### config.mk
export PLATFORM = asap7
export DESIGN_NAME = uart_rx_flat
export DESIGN_NICKNAME = d
export VERILOG_FILES = /design/src/rtl/uart_pkg.sv /design/src/rtl/uart_interface.sv /design/src/rtl/uart_sync.sv /design/src/rtl/uart_rx.sv /design/src/flat_wrapper.sv
export SDC_FILE = /design/constraint.sdc
export NUM_CORES = 1
export LEC_CHECK = 0
export ABC_CLOCK_PERIOD_IN_PS = 570
export BUFFER_PORTS_ARGS = -buffer_cell BUFx2_ASAP7_75t_R
export CORE_MARGIN = 1
export CORE_UTILIZATION = 64
export CORNER = TC
export CTS_BUF_LIST = BUFx8_ASAP7_75t_R BUFx16f_ASAP7_75t_R
export CTS_CLUSTER_DIAMETER = 30
export CTS_CLUSTER_SIZE = 30
export DETAILED_ROUTE_END_ITERATION = 8
export PLACE_DENSITY_LB_ADDON = 0.08
export SLEW_MARGIN = 5
export SYNTH_ARGS = -nofsm -noshare
export SYNTH_HDL_FRONTEND = slang
export SYNTH_SLANG_ARGS = --single-unit
### constraint.sdc
# times in ps, capacitances in fF
create_clock -name clk -period 570 [get_ports clk]
set_clock_uncertainty 20 [all_clocks]
set_input_delay 0 -clock clk [delete_from_list [all_inputs] [get_ports clk]]
set_output_delay 0 -clock clk [all_outputs]
set_load 2 [all_outputs]
### src/rtl/uart_pkg.sv
// Shared UART types and helpers, used by both the receiver and the transmitter.
package uart_pkg;

  typedef enum logic [1:0] {
    PAR_NONE,
    PAR_ODD,
    PAR_EVEN
  } parity_t;

  typedef enum logic [2:0] {
    RX_IDLE,
    RX_START,
    RX_DATA,
    RX_PARITY,
    RX_STOP,
    RX_BRK_WAIT
  } rx_state_t;

  function automatic int unsigned clks_per_bit(input int unsigned clk_freq,
                                               input int unsigned baud_rate);
    return clk_freq / baud_rate;
  endfunction

endpackage

### src/rtl/uart_interface.sv
// UART line/word bundle; rxif faces the receiver, txif faces the transmitter.
interface uart_interface #(
  parameter int unsigned DATA_WIDTH = 8
);
  logic                  signal;
  logic [DATA_WIDTH-1:0] data;
  logic                  valid;
  logic                  ready;

  modport rxif (input signal, output data, output valid, output ready);
  modport txif (output signal, input data, input valid, output ready);
endinterface

### src/rtl/uart_sync.sv
// Multi-flop synchroniser for asynchronous single-bit inputs.
module uart_sync #(
  parameter int unsigned DEPTH     = 2,
  parameter logic        RESET_VAL = 1'b1
) (
  input  logic clk,
  input  logic rst,
  input  logic d,
  output logic q
);

  logic [DEPTH-1:0] ff;

  always_ff @(posedge clk) begin
    if (rst) ff <= {DEPTH{RESET_VAL}};
    else     ff <= {ff[DEPTH-2:0], d};
  end

  assign q = ff[DEPTH-1];

  if (DEPTH < 2) begin : g_depth_check
    $fatal(1, "uart_sync: DEPTH must be at least 2");
  end

endmodule

### src/rtl/uart_rx.sv
// UART receiver: mid-bit sampling deserialiser with optional parity and break handling.
module uart_rx
  import uart_pkg::*;
#(
  parameter int unsigned DATA_WIDTH = 8,
  parameter int unsigned CLK_FREQ   = 50_000_000,
  parameter int unsigned BAUD_RATE  = 115_200,
  parameter parity_t     PARITY     = PAR_NONE
) (
  input  logic        clk,
  input  logic        rst,
  uart_interface.rxif rx,
  output logic        frame_err,
  output logic        parity_err
);

  localparam int unsigned C  = clks_per_bit(CLK_FREQ, BAUD_RATE);
  localparam int unsigned H  = C / 2;
  localparam int unsigned TW = $clog2(C);
  localparam int unsigned IW = $clog2(DATA_WIDTH);

  if (C < 4 || DATA_WIDTH < 5 || DATA_WIDTH > 9) begin : g_param_check
    $fatal(1, "uart_rx: need CLK_FREQ/BAUD_RATE >= 4 and DATA_WIDTH in 5..9");
  end

  logic                  s;
  rx_state_t             state;
  logic [TW-1:0]         timer;
  logic [IW-1:0]         idx;
  logic [DATA_WIDTH-1:0] shreg;
  logic                  par_err_q;
  logic [DATA_WIDTH-1:0] data_q;
  logic                  valid_q;
  logic                  ready_q;

  uart_sync #(.DEPTH(2), .RESET_VAL(1'b1)) u_sync (
    .clk (clk),
    .rst (rst),
    .d   (rx.signal),
    .q   (s)
  );

  // Timer counts down to zero, so it is loaded with (interval - 1) and fits in $clog2(C) bits.
  always_ff @(posedge clk) begin
    valid_q <= 1'b0;
    if (rst) begin
      state      <= RX_IDLE;
      timer      <= '0;
      idx        <= '0;
      shreg      <= '0;
      par_err_q  <= 1'b0;
      data_q     <= '0;
      ready_q    <= 1'b0;
      frame_err  <= 1'b0;
      parity_err <= 1'b0;
    end else begin
      case (state)
        RX_IDLE: begin
          ready_q <= 1'b1;
          if (!s) begin
            state     <= RX_START;
            timer     <= TW'(H - 1);
            par_err_q <= 1'b0;
            ready_q   <= 1'b0;
          end
        end
        RX_START: begin
          if (timer == '0) begin
            if (s) begin
              state   <= RX_IDLE;
              ready_q <= 1'b1;
            end else begin
              state <= RX_DATA;
              timer <= TW'(C - 1);
              idx   <= '0;
            end
          end else begin
            timer <= timer - TW'(1);
          end
        end
        RX_DATA: begin
          if (timer == '0) begin
            shreg <= {s, shreg[DATA_WIDTH-1:1]};
            timer <= TW'(C - 1);
            if (idx == IW'(DATA_WIDTH - 1))
              state <= (PARITY == PAR_NONE) ? RX_STOP : RX_PARITY;
            else
              idx <= idx + IW'(1);
          end else begin
            timer <= timer - TW'(1);
          end
        end
        RX_PARITY: begin
          if (timer == '0) begin
            par_err_q <= ((^shreg) ^ s) != (PARITY == PAR_ODD);
            timer     <= TW'(C - 1);
            state     <= RX_STOP;
          end else begin
            timer <= timer - TW'(1);
          end
        end
        RX_STOP: begin
          if (timer == '0) begin
            data_q     <= shreg;
            valid_q    <= 1'b1;
            frame_err  <= ~s;
            parity_err <= (PARITY != PAR_NONE) && par_err_q;
            // Exit at mid-stop-bit so a start edge in the next half-bit is still caught.
            if (s) begin
              state   <= RX_IDLE;
              ready_q <= 1'b1;
            end else begin
              state <= RX_BRK_WAIT;
            end
          end else begin
            timer <= timer - TW'(1);
          end
        end
        RX_BRK_WAIT: begin
          if (s) begin
            state   <= RX_IDLE;
            ready_q <= 1'b1;
          end
        end
        default: begin
          state   <= RX_IDLE;
          ready_q <= 1'b0;
        end
      endcase
    end
  end

  assign rx.data  = data_q;
  assign rx.valid = valid_q;
  assign rx.ready = ready_q;

endmodule

### src/flat_wrapper.sv
// flat-port wrapper written by rule: the top's interface ports become plain ports
module uart_rx_flat import uart_pkg::*;
#(
  parameter int unsigned DATA_WIDTH = 8,
  parameter int unsigned CLK_FREQ   = 50_000_000,
  parameter int unsigned BAUD_RATE  = 115_200,
  parameter parity_t     PARITY     = PAR_NONE
)
  (clk, rst, frame_err, parity_err, rx_signal, rx_data, rx_valid, rx_ready);
  uart_interface #(.DATA_WIDTH(DATA_WIDTH)) rx_i ();
  input  logic clk;
  input  logic rst;
  output logic frame_err;
  output logic parity_err;
  input wire logic [$bits(rx_i.signal)-1:0] rx_signal;
  output wire logic [$bits(rx_i.data)-1:0] rx_data;
  output wire logic [$bits(rx_i.valid)-1:0] rx_valid;
  output wire logic [$bits(rx_i.ready)-1:0] rx_ready;
  assign rx_i.signal = rx_signal;
  assign rx_data = rx_i.data;
  assign rx_valid = rx_i.valid;
  assign rx_ready = rx_i.ready;
  uart_rx #(.DATA_WIDTH(DATA_WIDTH), .CLK_FREQ(CLK_FREQ), .BAUD_RATE(BAUD_RATE), .PARITY(PARITY)) u_core (.clk(clk), .rst(rst), .rx(rx_i), .frame_err(frame_err), .parity_err(parity_err));
endmodule
# --- Word level (Yosys, flattened, before mapping) ---
# Index checks and enable logic that the tools add are counted.
totals:
  ff_bits: 36
  in_bits: 3
  out_inout_bits: 12
  elab_cells: 71
op_classes:
  n_addsub: 2
  eq_ne: 18
  mux: 26
  bitwise_logic: 3
  n_reduce_logical: 13
op_table:
  columns: ["operator", "count"]
  rows:
  - ["9-bit two-way mux", 5]
  - ["3-bit two-way mux", 12]
  - ["9-bit case mux with 4 select lines", 1]
  - ["3-bit case mux with 6 select lines", 1]
  - ["2-bit by 1-bit inequality test with 1-bit output (second input constant)", 6]
  - ["2-bit inequality test (second input constant)", 5]
  - ["3-bit equality test (second input constant)", 3]
  - ["9-bit zero test", 1]
  - ["9-bit by 1-bit subtractor with 9-bit output (second input constant)", 1]
  - ["7-bit AND reduction", 1]
  - ["3-bit by 2-bit equality test with 1-bit output (second input constant)", 2]
  - ["3-bit case mux with 2 select lines", 1]
  - ["2-bit AND reduction", 3]
  - ["2-bit OR reduction", 3]
  - ["5-bit AND reduction", 1]
  - ["1-bit two-way mux", 4]
  - ["1-bit case mux with 4 select lines", 1]
  - ["4-bit AND reduction", 1]
  - ["4-bit nonzero test", 1]
  - ["3-bit by 1-bit adder with 3-bit output (second input constant)", 1]
  - ["3-bit by 1-bit equality test with 1-bit output (second input constant)", 1]
  - ["3-bit zero test", 1]
  - ["3-bit inequality test (second input constant)", 1]
  - ["1-bit inverter", 3]
  - ["2 further kinds", 2]

# --- Depth between registers and ports, before layout ---
# Gate-level depths: netlist (run 1).
depth:
  depth_word: 4
  depth_mapped: 7
  ltp_nobuf: 5

# --- By module ---
# A second synthesis (run 1) with hierarchy kept.
unflattened:
  cells_unflattened: 215
  hier_area_um2: 27.308
by_module_without_submodules:
  columns: ["mod", "instances", "cells_each", "area_each_um2", "seq_area_each_um2"]
  rows:
  - ["uart_rx", 1, 209, 26.302, 9.914]
  - ["uart_sync", 1, 6, 1.006, 0.583]

# --- Worst setup path after synthesis (run 1) ---
# OpenSTA, ideal clock, no wires.
synth_path:
  path_kind: "register to register"
  from: "reg u_core.timer[3]"
  to: "reg u_core.idx[0]"
  setup_time_ps: 17.8
  arrival_ps: 242.7
  required_time_ps: 532.2
  slack_ps: 289.5
  path_stages_with_launch: 6
  path_buffers: 1
  synth_period_minus_slack_ps: 280.5
  path_cell_list: "DFFHQNx1 -> AND5x2 -> AND2x2 -> BUFx3 -> AND5x1 -> OA21x2"
synth_between:
  elab_chain_len: 3
  elab_cells_between_ends: 4
  classes_between: "eq/ne (2); reduce/logical (2)"
synth_lines:
  columns: ["element", "line", "rtl"]
  rows:
  - ["from (decl)", "uart_rx.sv:28", "logic [TW-1:0] timer;"]
  - ["from (signal assigned)", "uart_rx.sv:62", "timer <= TW'(H - 1);"]
  - ["from (signal assigned)", "uart_rx.sv:74", "timer <= TW'(C - 1);"]
  - ["from (signal assigned)", "uart_rx.sv:78", "timer <= timer - TW'(1);"]
  - ["9-bit zero test *", "uart_rx.sv:68, uart_rx.sv:82", null]
  - ["2-bit by 1-bit inequality test with 1-bit output (no source line)", null, null]
  - ["5-bit AND reduction (no source line) *", null, null]
  - ["to (signal assigned)", "uart_rx.sv:88", "idx <= idx + IW'(1);"]
  - ["to (decl)", "uart_rx.sv:29", "logic [IW-1:0] idx;"]
# Every way passes the cells marked *; elsewhere a longest branch is shown, timed or not.
# A chain may end at the register's enable or synchronous reset.

# --- Worst setup path after layout (run 1) ---
layout_path:
  from: "reg u_core.state[1]"
  to: "reg u_core.timer[3]"
layout_between:
  elab_chain_len: 4
  elab_cells_between_ends: 12
  classes_between: "eq/ne (7); mux (1); reduce/logical (4)"
layout_lines:
  columns: ["element", "line", "rtl"]
  rows:
  - ["from (decl)", "uart_rx.sv:27", "rx_state_t state;"]
  - ["from (signal assigned)", "uart_rx.sv:86", "state <= (PARITY == PAR_NONE) ? RX_STOP : RX_PARITY;"]
  - ["3-bit by 2-bit equality test with 1-bit output", "uart_rx.sv:57", "case (state)"]
  - ["2-bit OR reduction (no source line)", null, null]
  - ["4-bit nonzero test (no source line)", null, null]
  - ["4-bit AND reduction (no source line)", null, null]
# Several ways; a longest one is shown, not always the timed one.

==> impl_metrics.py, run 1 <==
metrics = {
    "run_status": {
        "status": "finished, final reports clean",
    },
    "sta": {
        "fin_setup_tns_ps": 0,
        "finalCritPeriodShare_pct": 56.6,
        "setup_viol": 0,
        "final-hold-violation-count": 0,
        "drv_slew": 0,
        "whs_ps": 1.57,
        "rsz0062_at_grt": "false",
        "fmax_mhz": 3100,
        "slew_headroom_pct": 44.8,
        "worst_pin_slew_ps": 177,
        "fin_crit_ps": 323,
    },
    "power_and_ir_drop": {
        "p_leak_uw": 0.0261,
        "powerDensity_nw_per_um2": 14400,
        "power_uw": 434,
        "ir_drop_v": 0.00311,
    },
    "hold_path": {
        "hp-start": "rst",
        "min_path_type": "in2reg",
        "hold_path_depth": 5,
    },
    "floorplanning": {
        "num_rows": 24,
        "die_area_um2": 74.1,
        "die_h_um": 8.61,
        "core_um2": 42.3,
        "die-width_um": 8.61,
        "io_pins": 15,
        "initial_core_util_pct": 66.0,
    },
    "clock_tree": {
        "htreeDepth": 2,
        "clock_path_buffers": 2,
        "cts_resized": 0,
        "cts.clk_slew.worst_paths_ps": 16,
        "clock_latency_ps": 47,
        "cts_buffers": 5,
        "cts_sinks": 36,
        "cts_tree": "done",
        "cts-root-buf": "BUFx8",
    },
    "synth": {
        "netlist_instances": 217,
        "async_reset_ff_share_pct": 0,
        "ys_seq_area_share_pct": 37.6,
        "synth.area.top_cells": "DFFHQNx1 (38%), OA211x2 (9.2%), AO21x1 (7.5%), INVx1 (4.5%), NAND2x1 (3.8%)",
        "synth_top_area_cell": "DFFHQNx1",
        "syn_nets": 220,
        "synth.most_common_cell": "DFFHQNx1",
        "post_synth_num_cell_types": 36,
        "syn_avg_cell_area_um2": 0.129,
        "synthTopCellsByCount": "DFFHQNx1 (36), INVx1 (29), AO21x1 (24)",
        "synth_ff_type": "DFFHQNx1",
        "synth_seq_cells": 36,
        "netlist_area_um2": 27.9,
        "netlist.area_leader.share_pct": 37.6,
        "ys_warn_count": 1,
    },
    "layout": {
        "final_area_um2": 30.2,
        "drive_gt1_share_pct": 33.5,
        "area_growth_pct": 8.09,
        "diodes": 0,
        "nFillCells": 235,
        "instances_no_fill": 275,
        "fin_nets": 229,
    },
    "route": {
        "via_per_inst": 7.01,
        "wl_per_cell_um": 1.71,
        "first_pass_iters": 4,
        "dr_total_vias": 1927,
        "routed_wirelength_um": 471,
        "initialDrtViolationCount": 65,
        "drc_errors": 0,
        "ant_nets": 0,
    },
    "place": {
        "place_area_um2": 28.7,
        "placed_cells": 261,
        "port_buffers": 13,
        "place_congestion": 0.519,
        "hpwlAfterDp_um": 327,
    },
    "worst_setup_path": {
        "worstReg2RegEnd": "u_core.timer[3]",
        "path_class": "reg2reg",
        "critPathCaptureType": "register",
        "ff2ff_path_depth": 5,
        "cp-startpoint": "u_core.state[1]",
        "rr_startpoint": "u_core.state[1]",
        "critical_path_required_ps": 585,
        "r2r_slack_ps": 247,
        "crit_arrival_ps": 338,
        "start_kind": "register",
        "crit_fanout": 14,
        "critical_path.endpoint": "u_core.timer[3]",
    },
    "global_route": {
        "grt_pass1_wl_um": 799,
        "overflow": 0,
        "grt_max_degree": 32,
        "grt_pass1_vias": 1749,
        "grt_util_all_layers_pct": 8.13,
    },
    "job": {
        "drv_cap": 0,
    },
}
timing repair:
item / CTS / global route
setup buffers: 0 / 0
hold buffers: 6 / 0
hold endpoints to repair: 10 / 0
per-stage QoR:
step           setup WS (ps)  util (%)
2_1_floorplan            289         -
3_5_place_dp             251      67.8
6_report                 247      71.3
5_1_grt                  237      71.3
3_3_place_gp             257      67.8
4_1_cts                  251      71.3
layout by cell type, fill, tap and decap left out, drive strengths merged, types with 2 or more instances in the layout:
cell / n
OR2: 2
AOI211: 3
AOI21: 6
BUF: 24
AO32: 5
OA211: 22
OR4: 2
AND5: 3
OAI21: 2
INV: 32
AOI221: 2
OA21: 5
AO21: 24
AND3: 9
DFFHQN: 36
AND2: 10
AND4: 6
NAND2: 13
OR3: 2
NOR2: 9
AO22: 2
registers in the layout, summed over array words and instances, names as in the netlist:
register and flops:
u_core.rx.valid 1, u_core.state 3, u_core.timer 9, u_core.rx.ready 1, u_core.shreg 8, u_core.rx.data 8, u_core.u_sync.ff 2, u_core.frame_err 1
u_core.idx 3
routing by layer:
metal	vias to the layer above	GRT usage (%)	wire length [um]
M7	-	0	0
M2	1030	18.5	181
M4	10	2.36	38
M3	109	16.2	242
M6	0	0	0
M5	0	2.13	8
M1	778	-	-
how the worst min path moves through the flow:
stage | to | slack [ps]
floorplan | u_core.u_sync.ff[0] | -10
global placement | u_core.u_sync.ff[0] | 7
detailed placement | u_core.u_sync.ff[0] | 7
CTS | u_core.timer[2] | 2
global route | u_core.timer[2] | 5
finish | u_core.timer[2] | 2
area by class of cell:
| type | instances | area [um2] | share of cell area, % |
|---|---|---|---|
| Clock buffer | 5 | 0.875 | 2.90 |
| Sequential cell | 36 | 10.5 | 34.8 |
| Multi-Input combinational cell | 134 | 14.6 | 48.2 |
| Tie cell | 1 | 0.0437 | 0.145 |
| Tap cell | 48 | 1.40 | 4.64 |
| Inverter | 29 | 1.27 | 4.20 |
| Clock inverter | 3 | 0.175 | 0.579 |
| Timing Repair Buffer | 19 | 1.39 | 4.59 |
worst max-delay path, stage by stage (launching register included):
cell and delay, ps:
DFFHQNx1 79, NAND2x1 39, NOR2x2 37, OAI21x1 58
AO221x1 47, OA211x2 27
logic make-up (layout without fill, tap and decap cells):
kind of cell	Yosys count	count (layout)	synth area share [%]
flops	36	36	37.6
compound gates	75	75	30.9
xor+xnor	2	2	1.15
buf+inv	46	56	10.2
other cells	1	1	0.157
simple gates	57	57	20.0
power breakdown:
part	leakage (uW)	total (uW)	internal [uW]	switching (uW)
clock	0.00135	57.9	31.3	26.6
combinational	0.0168	241	110	131
sequential	0.00798	135	111	24.5
Power figures use the tool's default switching activity.
==> run 2, diff against run 1 <==
- ABC_AREA: default -> 1
- ABC_CLOCK_PERIOD_IN_PS: 570 -> 340
- CORE_UTILIZATION: 64 -> 60
- clock period: 570 -> 340 ps (I/O delays scaled with it)
==> run 2 against run 1 <==
Die area is 13% higher; via count grew 2.8%; sequential power is 11% higher; final cell count up 18%; register-to-register slack lost 220 ps; combinational power is 31% lower; wire length down 3.0%; synthesized area increased by 9.7%; non-clock buffer count grew 10; largest power group unchanged; worst setup slack got worse by 220 ps; maximum frequency grew 4.9%.
==> impl_metrics.py, run 2 <==
metrics = {
    "synth": {
        "synth_top_area_cell": "DFFHQNx1",
        "netlist.area_leader.share_pct": 34.3,
        "synth.area.top_cells": "DFFHQNx1 (34%), AOI21x1 (13%), NOR2x1 (7.7%), OAI21x1 (6.9%), NAND2x1 (6.6%)",
        "ys_warn_count": 1,
        "ys_seq_area_share_pct": 34.3,
        "synth_comb_area_leader": "compound AO/OA/AOI/OAI gates",
        "post_synth_num_cell_types": 25,
        "syn_avg_cell_area_um2": 0.126,
        "async_reset_ff_share_pct": 0,
        "synth.most_common_cell": "INVx1",
        "synthTopCellsByCount": "INVx1 (37), DFFHQNx1 (36), AOI21x1 (35)",
        "synth_ff_type": "DFFHQNx1",
        "synth_seq_cells": 36,
        "synth_simple_gate_area_share_pct": 26.0,
        "synth_fa_ha_area_share_pct": 0,
        "synth_compound_area_share_pct": 28.1,
        "netlist_instances": 244,
        "syn_nets": 247,
        "netlist_area_um2": 30.6,
        "yosys.area_share.xor_xnor_pct": 3.14,
    },
    "layout": {
        "drive_gt1_share_pct": 25.3,
        "final_cell_mix": "INVx1 (38), DFFHQNx1 (36), AOI21x1 (35)",
        "fin_nets": 275,
        "nFillCells": 278,
        "final_common_cell": "INVx1",
        "largest_register": "u_core.timer",
        "diodes": 0,
        "area_growth_pct": 13.0,
        "largest_register_ffs": 9,
    },
    "sta": {
        "slew_headroom_pct": 50.0,
        "whs_ps": 6.95,
        "fin_crit_ps": 308,
        "final-hold-violation-count": 0,
        "drv_slew": 0,
        "fin_setup_tns_ps": 0,
        "worst_pin_slew_ps": 160,
        "setup_slack_ps": 32.1,
        "rsz0062_at_grt": "false",
        "setup_viol": 0,
        "finalCritPeriodShare_pct": 90.6,
        "fmax_mhz": 3250,
    },
    "route": {
        "wl_m4_um": 25,
        "wirelength_m2_um": 187,
        "initialDrtViolationCount": 36,
        "via_per_inst": 6.10,
        "dr_total_vias": 1981,
        "routed_wirelength_um": 457,
        "ant_nets": 0,
        "first_pass_iters": 2,
        "drc_errors": 0,
        "wl_m3_um": 235,
        "wl_per_cell_um": 1.41,
    },
    "global_route": {
        "grt_pass1_vias": 1909,
        "grt_pass1_wl_um": 807,
        "grt_util_all_layers_pct": 7.28,
        "grt_max_degree": 31,
        "overflow": 0,
    },
    "clock_tree": {
        "cts.clk_slew.worst_paths_ps": 16,
        "htreeDepth": 2,
        "clock_path_buffers": 2,
        "cts_buffers": 5,
        "cts_sinks": 36,
        "clock_latency_ps": 48,
        "cts_tree": "done",
        "cts-root-buf": "BUFx8",
    },
    "place": {
        "pre_cts_ws_ps": 35.4,
        "port_buffers": 13,
        "place_congestion": 0.533,
        "hpwlAfterDp_um": 337,
    },
    "floorplanning": {
        "num_rows": 26,
        "core_um2": 49.7,
        "die-width_um": 9.15,
        "die_h_um": 9.15,
        "initial_core_util_pct": 61.7,
        "die_area_um2": 83.6,
        "io_pins": 15,
    },
    "worst_setup_path": {
        "start_kind": "register",
        "rr_startpoint": "u_core.timer[1]",
        "critPathCaptureType": "register",
        "r2r_slack_ps": 32,
        "path_class": "reg2reg",
        "crit_fanout": 5,
        "crit_arrival_ps": 318,
        "critical_path_required_ps": 351,
        "worstReg2RegEnd": "u_core.state[2]",
        "ff2ff_path_depth": 8,
    },
    "run_status": {
        "status": "finished, final reports clean",
    },
    "hold_path": {
        "hp-start": "rx_signal",
        "min_path_type": "in2reg",
        "hold_path_depth": 5,
        "min_to": "u_core.u_sync.ff[0]",
    },
    "job": {
        "drv_cap": 0,
    },
    "power_and_ir_drop": {
        "p_leak_uw": 0.0303,
        "ir_drop_v": 0.00284,
        "powerDensity_nw_per_um2": 12000,
    },
}
-- run 2: cell count changes in the layout (fill, tap and decap cells not counted), moves of 9 or more --
cell / before / now
NAND2x1: 12 / 23
NOR2x1: 8 / 27
AO21x1: 24 / 15
OAI21x1: 2 / 18
AOI21x1: 6 / 35
BUFx3: 0 / 12
OA211x2: 22 / 0
-- run 2: critical path, stage by stage (launching register included) --
cell and delay [ps]:
DFFHQNx1 69, NAND2x2 31, NOR2x2 28, NAND3x2 30
BUFx3 32, NAND2x1 22, INVx1 29, OAI21x1 14
AOI21x1 14
-- run 2: cell type report --
cell class,count,area [um2],area share [%]
Multi-Input combinational cell,161,17.6,50.7
Sequential cell,36,10.5,30.3
Timing Repair Buffer,29,2.29,6.61
Inverter,38,1.68,4.84
Tap cell,52,1.52,4.38
Clock buffer,5,0.875,2.53
Clock inverter,3,0.175,0.505
Tie cell,1,0.0437,0.126
-- run 2: routing by layer --
layer,vias up,part of all wire [%],GRT usage (%)
M1,830,-,-
M2,1073,41,16.0
M3,65,51,15.0
M4,13,5.5,2.44
M5,0,1.8,1.60
M6,0,0,0
M7,-,0,0
-- run 2: cells by family after synthesis --
family | Yosys count
xor+xnor | 6
compound gates | 79
buf+inv | 46
other cells | 1
simple gates | 76
flops | 36
-- run 2: repair_timing --
item                                   4_1_cts  5_1_grt
gates resized for setup                      0        0
endpoints found under the hold margin       11        0
setup buffers                                0        0
hold buffers                                 4        0
-- run 2: worst max-delay path by stage --
| stage | start | to | slack, ps |
|---|---|---|---|
| 2_1_floorplan | u_core.timer[1] | u_core.rx.data[1] | 38 |
| 3_3_place_gp | u_core.timer[1] | u_core.state[1] | 39 |
| 3_5_place_dp | u_core.timer[1] | u_core.rx.data[6] | 35 |
| 4_1_cts | u_core.timer[1] | u_core.state[2] | 33 |
| 5_1_grt | u_core.timer[1] | u_core.state[2] | 19 |
| 6_report | u_core.timer[1] | u_core.state[2] | 32 |
-- run 2: report_power, final --
part / internal, uW / leakage (uW) / switching, uW
Clock: 52.5 / 0.00135 / 46.3
Combinational: 62.5 / 0.0210 / 103
Sequential: 140 / 0.00794 / 9.88
Total: 255 / 0.0303 / 159
-- run 2: per-stage QoR --
step / std cells / total power, uW / instance area [um2] / util, %
2_1_floorplan: 244 / 296 / 30.6 / -
3_3_place_gp: 313 / 319 / 33.3 / 67.0
3_5_place_dp: 313 / 319 / 33.3 / 67.0
4_1_cts: 325 / 416 / 34.6 / 69.7
5_1_grt: 325 / 428 / 34.6 / 69.7
6_report: 325 / 414 / 34.6 / 69.7
==> run 3, diff against run 2 <==
- ABC_CLOCK_PERIOD_IN_PS: 340 -> 375
- CORE_UTILIZATION: 60 -> 65
- clock period: 340 -> 375 ps (I/O delays scaled with it)
==> run 3 against run 2 <==
Combinational power decreased by 16%; worst hold slack got worse by 0.34 ps; utilization up 4.4 points; via count decreased by 3.4%; largest cell class unchanged.
==> impl_metrics.py, run 3 (synthesis results as in run 2) <==
metrics = {
    "run_status": {
        "status": "finished, final reports clean",
    },
    "worst_setup_path": {
        "worstPathCellList": "NAND2x2 > NOR2x2 > NAND3x2 > NOR2x2 > NOR2x2 > NAND2x1 > AOI21x1",
        "cp-startpoint": "u_core.timer[1]",
        "r2r_slack_ps": 56,
        "critPathTopFamily": "simple AND/OR/NAND/NOR gates",
        "rr_startpoint": "u_core.timer[1]",
        "crit_fanout": 19,
        "cp_slowest_cell": "DFFHQNx1",
        "ff2ff_path_depth": 7,
        "critPathCaptureType": "register",
        "critical_path.endpoint": "u_core.timer[5]",
        "crit_arrival_ps": 331,
        "path_class": "reg2reg",
        "path_buf_inv": 0,
        "start_kind": "register",
        "path_depth": 7,
        "cpMostUsedCell": "NOR2x2",
        "critical_path_required_ps": 388,
        "worstReg2RegEnd": "u_core.timer[5]",
        "max_stage_delay_ps": 70,
    },
    "power_and_ir_drop": {
        "powerDensity_nw_per_um2": 11300,
        "swShare_pct": 37.4,
        "seqPwrFrac_pct": 35.8,
        "pwr-share-comb_pct": 36.1,
        "p_leak_uw": 0.0292,
        "ir_drop_v": 0.00259,
        "p_clk_share_pct": 28.1,
        "p_switching_uw": 144,
        "cellInternalPower_uw": 241,
    },
    "route": {
        "routed_wirelength_um": 437,
        "ant_nets": 0,
        "wl_m3_um": 229,
        "dr_total_vias": 1914,
        "wl_m4_um": 24,
        "first_pass_iters": 2,
        "via_per_inst": 6.10,
        "initialDrtViolationCount": 20,
        "highest_layer": "M5",
        "drc_errors": 0,
        "wl_per_cell_um": 1.39,
        "wirelength_m2_um": 175,
    },
    "place": {
        "place_congestion": 0.518,
        "hpwlAfterDp_um": 323,
        "placed_cells": 301,
        "pre_cts_ws_ps": 54.1,
        "port_buffers": 13,
    },
    "layout": {
        "instances_no_fill": 314,
        "largest_register_ffs": 9,
        "fin_nets": 266,
        "final_cell_mix": "INVx1 (37), DFFHQNx1 (36), AOI21x1 (35)",
        "largest_register": "u_core.timer",
        "diodes": 0,
        "area_growth_pct": 11.1,
        "final_common_cell": "INVx1",
        "drive_gt1_share_pct": 23.1,
    },
    "floorplanning": {
        "initial_core_util_pct": 66.7,
        "die_area_um2": 78.6,
        "core_um2": 45.9,
        "die_h_um": 8.87,
        "num_rows": 25,
        "die-width_um": 8.87,
        "io_pins": 15,
    },
    "sta": {
        "fin_setup_tns_ps": 0,
        "setup_slack_ps": 56.0,
        "drv_slew": 0,
        "fin_crit_ps": 319,
        "final-hold-violation-count": 0,
        "worst_pin_slew_ps": 121,
        "finalCritPeriodShare_pct": 85.1,
        "fmax_mhz": 3140,
        "rsz0062_at_grt": "false",
        "slew_headroom_pct": 62.3,
        "setup_viol": 0,
    },
    "clock_tree": {
        "cts-root-buf": "BUFx8",
        "htreeDepth": 2,
        "cts_setup_buffers": 0,
        "clock_latency_ps": 48,
        "cts_tree": "done",
        "cts_sinks": 36,
        "cts_resized": 0,
        "clock_path_buffers": 2,
        "cts_buffers": 5,
        "hold_buffers": 5,
        "cts.clk_slew.worst_paths_ps": 16,
    },
    "job": {
        "drv_cap": 0,
    },
    "global_route": {
        "overflow": 0,
        "grt_max_degree": 30,
        "grt_pass1_vias": 1819,
        "grt_util_all_layers_pct": 7.50,
        "grt_pass1_wl_um": 762,
    },
    "hold_path": {
        "hp-start": "rx_signal",
        "min_path_type": "in2reg",
    },
}
==> run 3: changes by cell type in the layout (fill, tap and decap cells not counted), sizes merged <==
| cell | change |
|---|---|
| BUF | -8 |
| INV | -1 |
==> run 3: worst min-delay path, cell delays in order <==
cell and delay, ps:
BUFx2 15, BUFx2 17, BUFx2 17, OR2x2 21, BUFx2 17
==> run 3: how the worst min path moves through the flow <==
stage | cells past startpoint | slack (ps) | end
after global routing | 5 | 7 | u_core.u_sync.ff[0]
after global placement | 2 | 7 | u_core.u_sync.ff[0]
after floorplan | 1 | -10 | u_core.u_sync.ff[0]
final | 5 | 7 | u_core.u_sync.ff[0]
after CTS | 5 | 6 | u_core.u_sync.ff[0]
after detailed placement | 2 | 7 | u_core.u_sync.ff[0]
==> run 3: routing by layer <==
metal,GRT usage [%],vias to the layer above
M1,-,812
M2,16.0,1033
M3,16.3,55
M4,2.33,14
M5,1.38,0
M6,0,0
M7,0,-
==> run 3: stage by stage <==
stage / cell area [um2] / power [uW] / hold WS, ps / utilization, %
after floorplan: 30.6 / 268 / -9.88 / -
after global placement: 32.4 / 279 / 7.07 / 70.4
after detailed placement: 32.4 / 280 / 6.83 / 70.4
after CTS: 34.0 / 386 / 6.30 / 74.1
after global routing: 34.0 / 396 / 6.69 / 74.1
final: 34.0 / 384 / 6.61 / 74.1
==> run 3: area by class of cell <==
type | count | area (um2)
Inverter | 38 | 1.68
Timing Repair Buffer | 20 | 1.49
Clock inverter | 2 | 0.131
Fill cell | 250 | 11.9
Clock buffer | 6 | 1.20
Sequential cell | 36 | 10.5
Tie cell | 1 | 0.0437
Multi-Input combinational cell | 161 | 17.6
Tap cell | 50 | 1.46
==> run 3: power by group through the flow <==
stage / clock [uW] / combinational (uW) / sequential, uW
after floorplan: 0 / 128 / 140
after global placement: 0 / 137 / 141
after detailed placement: 0 / 138 / 142
after CTS: 109 / 139 / 138
after global routing: 112 / 146 / 138
final: 108 / 139 / 138
